===== src/rtl/sync_result_fifo.sv =====
// sync_result_fifo
//   Small result buffer placed after a valid/ready compute block. Each word
//   handshaken on the input side is stored and later re-presented on the
//   output side with the same valid/ready protocol, in strict arrival order.
//   Full and empty are resolved from the stored-word count, not from pointer
//   comparison.
//
// Ports
//   clk        system clock, rising edge
//   nrst       asynchronous active-low reset; discards all stored words
//   in_valid   producer offers in0 this cycle
//   in_ready   FIFO can accept a word (count != DEPTH)
//   in0        producer data, N bits
//   out_valid  FIFO holds at least one word
//   out_ready  consumer takes out0 this cycle
//   out0       head-of-queue word, zero when empty
//   count      number of stored words, 0..DEPTH

module sync_result_fifo #(
    parameter int N     = 16,
    parameter int DEPTH = 4,
    parameter int AW    = 2
) (
    input  logic          clk,
    input  logic          nrst,
    input  logic          in_valid,
    output logic          in_ready,
    input  logic [N-1:0]  in0,
    output logic          out_valid,
    input  logic          out_ready,
    output logic [N-1:0]  out0,
    output logic [AW:0]   count
);

    localparam logic [AW:0]   FULL_CNT = (AW+1)'(DEPTH);
    localparam logic [AW:0]   CNT_ONE  = (AW+1)'(1);
    localparam logic [AW-1:0] PTR_ONE  = AW'(1);

    logic [N-1:0]  mem [DEPTH];
    logic [AW-1:0] wr_ptr;
    logic [AW-1:0] rd_ptr;
    logic [AW:0]   cnt_q;
    logic          push;
    logic          pop;

    // Handshake flags come only from registered count, so neither ready nor
    // valid has a combinational path from the opposite side. When full a
    // push is refused even if a pop happens in the same cycle.
    assign in_ready  = (cnt_q != FULL_CNT);
    assign out_valid = (cnt_q != '0);
    assign push      = in_valid && in_ready;
    assign pop       = out_valid && out_ready;
    assign count     = cnt_q;

    // Zero the output when empty so stale memory never appears on out0.
    assign out0 = out_valid ? mem[rd_ptr] : '0;

    // Storage has no reset; its contents are irrelevant while count is 0.
    always_ff @(posedge clk) begin
        if (push) begin
            mem[wr_ptr] <= in0;
        end
    end

    // Pointers wrap naturally because DEPTH is a power of two.
    always_ff @(posedge clk or negedge nrst) begin
        if (!nrst) begin
            wr_ptr <= '0;
            rd_ptr <= '0;
            cnt_q  <= '0;
        end else begin
            if (push) begin
                wr_ptr <= wr_ptr + PTR_ONE;
            end
            if (pop) begin
                rd_ptr <= rd_ptr + PTR_ONE;
            end
            case ({push, pop})
                2'b10:   cnt_q <= cnt_q + CNT_ONE;
                2'b01:   cnt_q <= cnt_q - CNT_ONE;
                default: cnt_q <= cnt_q;
            endcase
        end
    end

endmodule


===== config.mk =====
export PLATFORM = ihp-sg13g2
export DESIGN_NAME = sync_result_fifo
export DESIGN_NICKNAME = d
export VERILOG_FILES = /design/src/rtl/sync_result_fifo.sv
export SDC_FILE = /design/constraint.sdc
export NUM_CORES = 1
export LEC_CHECK = 0
export CAP_MARGIN = 0
export CORE_MARGIN = 22
export CORE_UTILIZATION = 45
export DETAILED_ROUTE_END_ITERATION = 8
export DONT_BUFFER_PORTS = 1
export GPL_ROUTABILITY_DRIVEN = 1
export GPL_TIMING_DRIVEN = 0
export HOLD_SLACK_MARGIN = 0.1
export MAX_ROUTING_LAYER = Metal4
export PLACE_DENSITY = 0.68
export SLEW_MARGIN = 20
export SYNTH_ARGS = -nofsm -noshare
export SYNTH_HDL_FRONTEND = slang
export SYNTH_SLANG_ARGS = --single-unit

===== constraint.sdc =====
create_clock -name clk -period 3.9 [get_ports clk]
set_clock_uncertainty 0.15 [all_clocks]
set_input_delay 0.195 -clock clk [delete_from_list [all_inputs] [get_ports clk]]
set_output_delay 0.195 -clock clk [all_outputs]
set_load 0.01 [all_outputs]

===== ihp-sg13g2_excerpts/config.mk =====
# Excerpt of ihp-sg13g2/config.mk
# A value set with ?= is a default, which the design's own settings replace.
export DONT_USE_CELLS += \
sg13g2_lgcp_1 \
sg13g2_sighold \
sg13g2_slgcp_1 \
sg13g2_dfrbp_2
export IO_PLACER_V ?= Metal2
export IO_PLACER_H ?= Metal3
export CORE_MARGIN ?= 17.5
export PLACE_DENSITY ?= 0.65
export MIN_ROUTING_LAYER    ?= Metal2
export MAX_ROUTING_LAYER    ?= Metal5

===== ihp-sg13g2_excerpts/tech.lef =====
# Excerpt of ihp-sg13g2/lef/sg13g2_tech.lef
LAYER Metal2
  TYPE ROUTING ;
  DIRECTION VERTICAL ;
  PITCH 0.48 ;
  WIDTH 0.20 ;
END Metal2
LAYER Metal3
  TYPE ROUTING ;
  DIRECTION HORIZONTAL ;
  PITCH 0.42 ;
  WIDTH 0.20 ;
END Metal3
LAYER Metal4
  TYPE ROUTING ;
  DIRECTION VERTICAL ;
  PITCH 0.48 ;
  WIDTH 0.20 ;
END Metal4
LAYER Metal5
  TYPE ROUTING ;
  DIRECTION HORIZONTAL ;
  PITCH 0.42 ;
  WIDTH 0.20 ;
END Metal5
# Excerpt of ihp-sg13g2/lef/sg13g2_stdcell.lef
SITE CoreSite
  CLASS CORE ;
  SIZE 0.48 BY 3.78 ;
END CoreSite

===== ihp-sg13g2_excerpts/setRC.tcl =====
# Excerpt of ihp-sg13g2/setRC.tcl
# kohm/um and pF/um, for estimates until the routed wires are extracted.
set_layer_rc -layer Metal2 -resistance 2.53519E-03 -capacitance 1.69121E-04
set_layer_rc -layer Metal3 -resistance 1.54329E-03 -capacitance 1.82832E-04
set_layer_rc -layer Metal4 -resistance 6.31424E-04 -capacitance 1.66454E-04
set_layer_rc -layer Metal5 -resistance 6.84051E-04 -capacitance 8.57431E-05
set_wire_rc -signal -resistance 2.07259E-03 -capacitance 1.73072E-04
set_wire_rc -clock -resistance 2.48603E-03 -capacitance 1.44812E-04

===== ihp-sg13g2_excerpts/cells.lib =====
/* Excerpt of the cell library that the flow read, with its values unchanged. Cells: for some kinds
   of gate, the type with the most instances after synthesis. It also covers part of the worst setup
   path after synthesis. Delay tables are given for some arcs of that path, cut to the rows and
   columns near its slews and loads. Where several tables fit an arc's edges, the slowest sets its
   delay; tables that set no delay on this path are left out. Everything else is left out. */
/* ihp-sg13g2/lib/sg13g2_stdcell_typ_1p20V_25C.lib */
library (sg13g2_stdcell_typ_1p20V_25C) {
  delay_model : table_lookup;
  capacitive_load_unit (1,pf);
  leakage_power_unit : "1pW";
  time_unit : "1ns";
  voltage_unit : "1V";
  nom_temperature : 25;
  nom_voltage : 1.2;
  operating_conditions (sg13g2_stdcell_typ_1p20V_25C) {
    process : 1;
    temperature : 25;
    voltage : 1.2;
  }
  lu_table_template (TIMING_DELAY_7x7ds1) {
    variable_1 : input_net_transition;
    variable_2 : total_output_net_capacitance;
  }
  cell (sg13g2_a21o_1) {
    area : 12.7008;
    pin (X) {
      direction : "output";
      function : "((A1*A2)+B1)";
      timing () {
        related_pin : "A2";
        timing_sense : positive_unate;
        timing_type : combinational;
        when : "!B1";
        cell_fall (TIMING_DELAY_7x7ds1) {
          index_1 ("0.0186, 0.0966, 0.174");
          index_2 ("0.001, 0.0234");
          values ( \
            "0.100553, 0.165033", \
            "0.131804, 0.196942", \
            "0.153553, 0.220067" \
          );
        }
      }
    }
    pin (A1) {
      direction : "input";
      capacitance : 0.00271758;
    }
    pin (A2) {
      direction : "input";
      capacitance : 0.00280734;
    }
    pin (B1) {
      direction : "input";
      capacitance : 0.00263163;
    }
  }
  cell (sg13g2_buf_4) {
    area : 14.5152;
    pin (X) {
      direction : "output";
      function : "A";
      timing () {
        related_pin : "A";
        timing_sense : positive_unate;
        timing_type : combinational;
        cell_fall (TIMING_DELAY_7x7ds1) {
          index_1 ("0.0186, 0.0966, 0.174");
          index_2 ("0.001, 0.0936");
          values ( \
            "0.0624446, 0.126646", \
            "0.0998451, 0.165055", \
            "0.124525, 0.191821" \
          );
        }
      }
    }
    pin (A) {
      direction : "input";
      capacitance : 0.00370215;
    }
  }
  cell (sg13g2_buf_8) {
    area : 23.5872;
    cell_leakage_power : 692.69;
    pin (X) {
      direction : "output";
      function : "A";
      timing () {
        related_pin : "A";
        timing_sense : positive_unate;
        timing_type : combinational;
        cell_rise (TIMING_DELAY_7x7ds1) {
          index_1 ("0.0186, 0.0966, 0.174, 0.3294, 0.6408");
          index_2 ("0.001, 0.1872, 0.312");
          values ( \
            "0.0558704, 0.128711, 0.172578", \
            "0.0936785, 0.167695, 0.211413", \
            "0.118276, 0.194256, 0.23788", \
            "0.153844, 0.234287, 0.277558", \
            "0.202884, 0.292883, 0.335451" \
          );
        }
      }
    }
    pin (A) {
      direction : "input";
      capacitance : 0.00856578;
    }
  }
  cell (sg13g2_dfrbpq_1) {
    area : 48.9888;
    cell_leakage_power : 510.516;
    pin (Q) {
      direction : "output";
      function : "IQ";
      timing () {
        related_pin : "CLK";
        timing_sense : non_unate;
        timing_type : rising_edge;
        cell_rise (TIMING_DELAY_7x7ds1) {
          index_1 ("0.0186, 0.0966");
          index_2 ("0.001, 0.0234, 0.039");
          values ( \
            "0.156312, 0.221556, 0.264872", \
            "0.193883, 0.259702, 0.303134" \
          );
        }
      }
    }
    pin (CLK) {
      direction : "input";
      capacitance : 0.00276968;
    }
    pin (D) {
      direction : "input";
      capacitance : 0.00141962;
    }
    pin (RESET_B) {
      direction : "input";
      capacitance : 0.00508666;
    }
    ff (IQ,IQN) {
      clear : "RESET_B'";
      clocked_on : "CLK";
      next_state : "D";
    }
  }
  cell (sg13g2_mux2_1) {
    area : 18.144;
    cell_leakage_power : 246.339;
    pin (X) {
      direction : "output";
      function : "(!S*A0)+(S*A1)";
      timing () {
        related_pin : "S";
        timing_sense : negative_unate;
        timing_type : combinational;
        when : "(A0 * !A1)";
        cell_fall (TIMING_DELAY_7x7ds1) {
          index_1 ("0.0186, 0.0966");
          index_2 ("0.001, 0.0234");
          values ( \
            "0.138607, 0.204684", \
            "0.171992, 0.237997" \
          );
        }
      }
    }
    pin (A0) {
      direction : "input";
      capacitance : 0.00278055;
    }
    pin (A1) {
      direction : "input";
      capacitance : 0.00288461;
    }
    pin (S) {
      direction : "input";
      capacitance : 0.00505031;
    }
  }
  cell (sg13g2_nor2_2) {
    area : 10.8864;
    pin (Y) {
      direction : "output";
      function : "!(A+B)";
      timing () {
        related_pin : "A";
        timing_sense : negative_unate;
        timing_type : combinational;
        cell_fall (TIMING_DELAY_7x7ds1) {
          index_1 ("0.0186, 0.0966, 0.174");
          index_2 ("0.001, 0.0234");
          values ( \
            "0.0236448, 0.0508169", \
            "0.0488899, 0.091966", \
            "0.0630889, 0.119788" \
          );
        }
      }
    }
    pin (A) {
      direction : "input";
      capacitance : 0.00580332;
    }
    pin (B) {
      direction : "input";
      capacitance : 0.00560432;
    }
  }
  cell (sg13g2_nor2b_1) {
    area : 9.072;
    cell_leakage_power : 130.258;
    pin (Y) {
      direction : "output";
      function : "!(A+!B_N)";
    }
    pin (A) {
      direction : "input";
      capacitance : 0.00292348;
    }
    pin (B_N) {
      direction : "input";
      capacitance : 0.00226593;
    }
  }
  cell (sg13g2_nor3_2) {
    area : 16.3296;
    pin (Y) {
      direction : "output";
      function : "!(A+B+C)";
      timing () {
        related_pin : "C";
        timing_sense : negative_unate;
        timing_type : combinational;
        cell_rise (TIMING_DELAY_7x7ds1) {
          index_1 ("0.0186, 0.0966, 0.174");
          index_2 ("0.001, 0.0468");
          values ( \
            "0.0462979, 0.253526", \
            "0.0695274, 0.282839", \
            "0.0837911, 0.313448" \
          );
        }
      }
    }
    pin (A) {
      direction : "input";
      capacitance : 0.00575969;
    }
    pin (B) {
      direction : "input";
      capacitance : 0.0057518;
    }
    pin (C) {
      direction : "input";
      capacitance : 0.00557185;
    }
  }
}

Cells and area after synthesis, for the excerpt's cell types
{"lib_cell": "dfrbpq_1", "n": 71, "total_area_um2": 3478.2}
{"lib_cell": "mux2_1", "n": 65, "total_area_um2": 1179.4}
{"lib_cell": "nor2b_1", "n": 17, "total_area_um2": 154.2}
{"lib_cell": "buf_8", "n": 6, "total_area_um2": 141.5}
{"lib_cell": "nor3_2", "n": 5, "total_area_um2": 81.6}
{"lib_cell": "a21o_1", "n": 2, "total_area_um2": 25.4}
{"lib_cell": "buf_4", "n": 1, "total_area_um2": 14.5}
{"lib_cell": "nor2_2", "n": 1, "total_area_um2": 10.9}
{"lib_cell": "other types (16)", "n": 53, "total_area_um2": 939.9}
{"lib_cell": "total", "n": 221, "total_area_um2": 6025.6}

Worst setup path after synthesis, arc by arc
No wires, ideal clock.
{"block": "synth_launch", "path_kind": "reg2reg", "launch_clk_at_ns": 0.0000}
{"lib_cell": "dfrbpq_1", "pins": "CLK->Q", "edges": "rise->rise", "input_slew_ns": 0.0000, "load_cap_pF": 0.0187, "cell_delay_ns": 0.1988, "t_out_ns": 0.1988}
{"lib_cell": "buf_8", "pins": "A->X", "edges": "rise->rise", "input_slew_ns": 0.0851, "load_cap_pF": 0.0325, "cell_delay_ns": 0.1006, "t_out_ns": 0.2994}
{"lib_cell": "nor2_2", "pins": "A->Y", "edges": "rise->fall", "input_slew_ns": 0.0324, "load_cap_pF": 0.0056, "cell_delay_ns": 0.0343, "t_out_ns": 0.3337}
{"lib_cell": "a21o_1", "pins": "A2->X", "edges": "fall->fall", "input_slew_ns": 0.0226, "load_cap_pF": 0.0036, "cell_delay_ns": 0.1095, "t_out_ns": 0.4432}
{"lib_cell": "buf_4", "pins": "A->X", "edges": "fall->fall", "input_slew_ns": 0.0292, "load_cap_pF": 0.0289, "cell_delay_ns": 0.0869, "t_out_ns": 0.5301}
{"lib_cell": "nor3_2", "pins": "C->Y", "edges": "fall->rise", "input_slew_ns": 0.0370, "load_cap_pF": 0.0393, "cell_delay_ns": 0.2262, "t_out_ns": 0.7563}
{"lib_cell": "buf_8", "pins": "A->X", "edges": "rise->rise", "input_slew_ns": 0.2769, "load_cap_pF": 0.0510, "cell_delay_ns": 0.1630, "t_out_ns": 0.9194}
{"lib_cell": "mux2_1", "pins": "S->X", "edges": "rise->fall", "input_slew_ns": 0.0490, "load_cap_pF": 0.0014, "cell_delay_ns": 0.1529, "t_out_ns": 1.0722}
{"block": "synth_capture", "arrival_ns": 1.0722, "required_ns": 3.6284, "path_slack_ns": 2.5561}

==> summary.txt <==
GRT
  • Total GRT Usage: 0.0748
  • GR Util Metal2: 0.126
  • GRT Residual Overflow: 0
  • Largest net degree at the start of global routing: 17
  • Vias in the first global route: approximately 2,100
  • GRT Metal4 Usage: 0
  • Initial antenna violation count: 0
  • GR peak layer: Metal2
  • Grt Metal3 use: 0.0926
  • First-pass GRT wire length: about 15,000 um

Clock network
  • Root Buffer: buf_4
  • Setup Buffers After CTS: 0
  • H-tree levels: 4
  • Worst-Skew Late Latency: roughly 320 ps
  • Total clock sinks: 71
  • CTS tree: built
  • CTS max path bufs: 2
  • Reg clk slew, reported paths: ~30 ps
  • Cts bufs inserted: 17

Worst setup path
  • Critical Path Max Stage Delay: 370 ps
  • CP max stage cell: buf_1
  • Critical Path AT: 1950 ps
  • CP bufs+invs: 4
  • CP Max Fanout: 8
  • Crit Path Category: reg -> out
  • Critical path cell sequence: buf_2, buf_1, buf_2, buf_1, mux4_1, nor2b_1
  • CP endpoint kind: primary output
  • Worst Setup Start Kind: flip-flop
  • CP delay by family, top: buffers and inverters
  • Critical path required time: 3560 ps

Die
  • # rows: 30
  • Tap cells: 0
  • Die width: approximately 160 um
  • Core footprint: 0.0131 mm^2
  • Die area: 0.0255 mm^2
  • Initial Util: 0.461
  • Ports: between 40 and 50
  • Die Y-Extent: ~160 um

Timing
  • Slew Limit Headroom: 0.823
  • Fin. max-slew vios: 0
  • Final WS setup: about 1600 ps
  • Worst Tran Pin Value: between 400 and 500 ps
  • Final period util: 0.589
  • Min Tclk post-route: approximately 2300 ps
  • RSZ-0062 raised after global routing: no
  • Max-fanout violation count: 1
  • Setup TNS: 0 ps
  • Count of final setup violators: 0
  • Max Freq: 436 MHz
  • Final hold violation count: 0

Pwr
  • PnR Total Power: a little over 3 mW
  • Pleak: 415 nW
  • Power Density: 422 mW/mm^2
  • Peak supply drop: ~3300 uV

Min path
  • HP Class: reg -> reg

Synth
  • Sequential-to-total area share from yosys stat: 0.577
  • Synth Register Bits: 71
  • Mapped Cells: about 220
  • Syn Area/Cell: about 27 um^2
  • Syn Std Cell Area: ~0.006 mm^2
  • Synth cell types: 24
  • Synth Warn #: 1

Flow run
  • Max Cap Viol: 0

Finish
  • Antenna cells: 0
  • Post-layout util: 0.560
  • Nets@finish: roughly 350
  • Synthesis-to-finish area growth: 21.4%
  • Share of cells above drive strength 1: 0.0971

Routing
  • Residual DRC: 0
  • Iter 0 DRT Violations: 56
  • Vias/cell: 5.52
  • Routed length on Metal3: 4650 um
  • Total length of routed wires: roughly 9600 um
  • WL/cell: roughly 28 um
  • Routed Antenna Nets: 0
  • TritonRoute pass-1 iters: 4
  • Via count: about 1,900
  • Metal4 routed WL: ~30 um
  • Metal2 Wirelength: approximately 4900 um

Placement
  • HPWL after DPL: around 7000 um
  • GPL Wtd Cong: 0.605
  • I/O Buffers: 0
  • Pre-CTS setup slack: about 1800 ps

Status
  • Outcome: complete, but fails checks
  • Failing checks: max-fanout violations
## cell usage after synthesis (all sizes together)
library cell,instances,area share
nor2b,17,0.026
tiehi,1,0.0012
o21ai,3,0.0045
mux4,16,0.10
nand2b,1,0.0015
a21o,2,0.0042
and4,1,0.0024
nand3,2,0.0030
nand2,4,0.0048
nor2,4,0.0054
nor3,7,0.017
mux2,65,0.20
inv,4,0.0036
a21oi,3,0.0045
xnor2,4,0.0096
buf,14,0.035
or2,1,0.0015
dfrbpq,71,0.58
nand3b,1,0.0021
## layer usage
metal / share of wire / up-vias
Metal3: 0.49 / 8
Metal4: 0.0031 / 0
Metal2: 0.51 / 827
Metal5: 0 / -
Metal1: - / 1042
## area by class of cell
cell class | instances | area [um^2]
Buffer | 14 | 212
Inverter | 4 | 21.8
Clock buffer | 17 | 392
Timing Repair Buffer | 30 | 390
Multi-Input combinational cell | 131 | 2310
Fill cell | 655 | 5750
Clock inverter | 9 | 49.0
Sequential cell | 71 | 3480
Tie cell | 64 | 464
## logic make-up after synthesis
kind of cell	share of synthesized area
buffers and inverters	0.0388
AOI/OAI and AO/OA	0.0132
DFF	0.577
and+or+nand+nor	0.0629
muxes	0.297
other	0.00120
xor gates and xnor gates	0.00964
## final timing paths
kind,start,to,slack (ps),depth (start not counted)
setup / recovery,rd_ptr[0],out0[12],1600,6
hold / removal,mem[3][12],mem[3][12],170,1
setup reg to reg,count[0],mem[0][15],1880,9
hold reg to reg,mem[3][12],mem[3][12],170,1
max in group asynchronous,nrst,rd_ptr[1],3210,1
min in group asynchronous,nrst,wr_ptr[1],370,1
## through the flow
step / instances / cell area, um^2 / hold WS [ps]
floorplan: 284 / 6480 / 142
global placement: 284 / 6480 / 148
detailed placement: 295 / 6560 / 147
CTS: 340 / 7310 / 170
global route: 340 / 7310 / 174
finish: 340 / 7310 / 167
## what timing repair did
item	in CTS	in global routing
endpoints found under the hold margin	78	0
gates resized for setup	0	0
hold buffers	19	0
## power breakdown
group / total [mW] / internal (mW) / switching, mW
Combinational: 0.959 / 0.585 / 0.374
Sequential: 1.61 / 1.49 / 0.125
Clock: 0.511 / 0.315 / 0.195
## state kept, by name, indices dropped and copies added, names as in the netlist
register  flops
mem          64
count         3
rd_ptr        2
wr_ptr        2
## layout by cell type, fill, tap and decap left out, types with 5 or more instances in the layout
cell,netlist,layout
mux2_1,65,65
buf_1,4,15
nor3_2,5,5
tiehi,1,64
dlygate4sd3_1,0,19
mux4_1,16,16
inv_1,4,13
buf_8,6,22
nor2b_1,17,17
dfrbpq_1,71,71
Power figures use the tool's default switching activity.
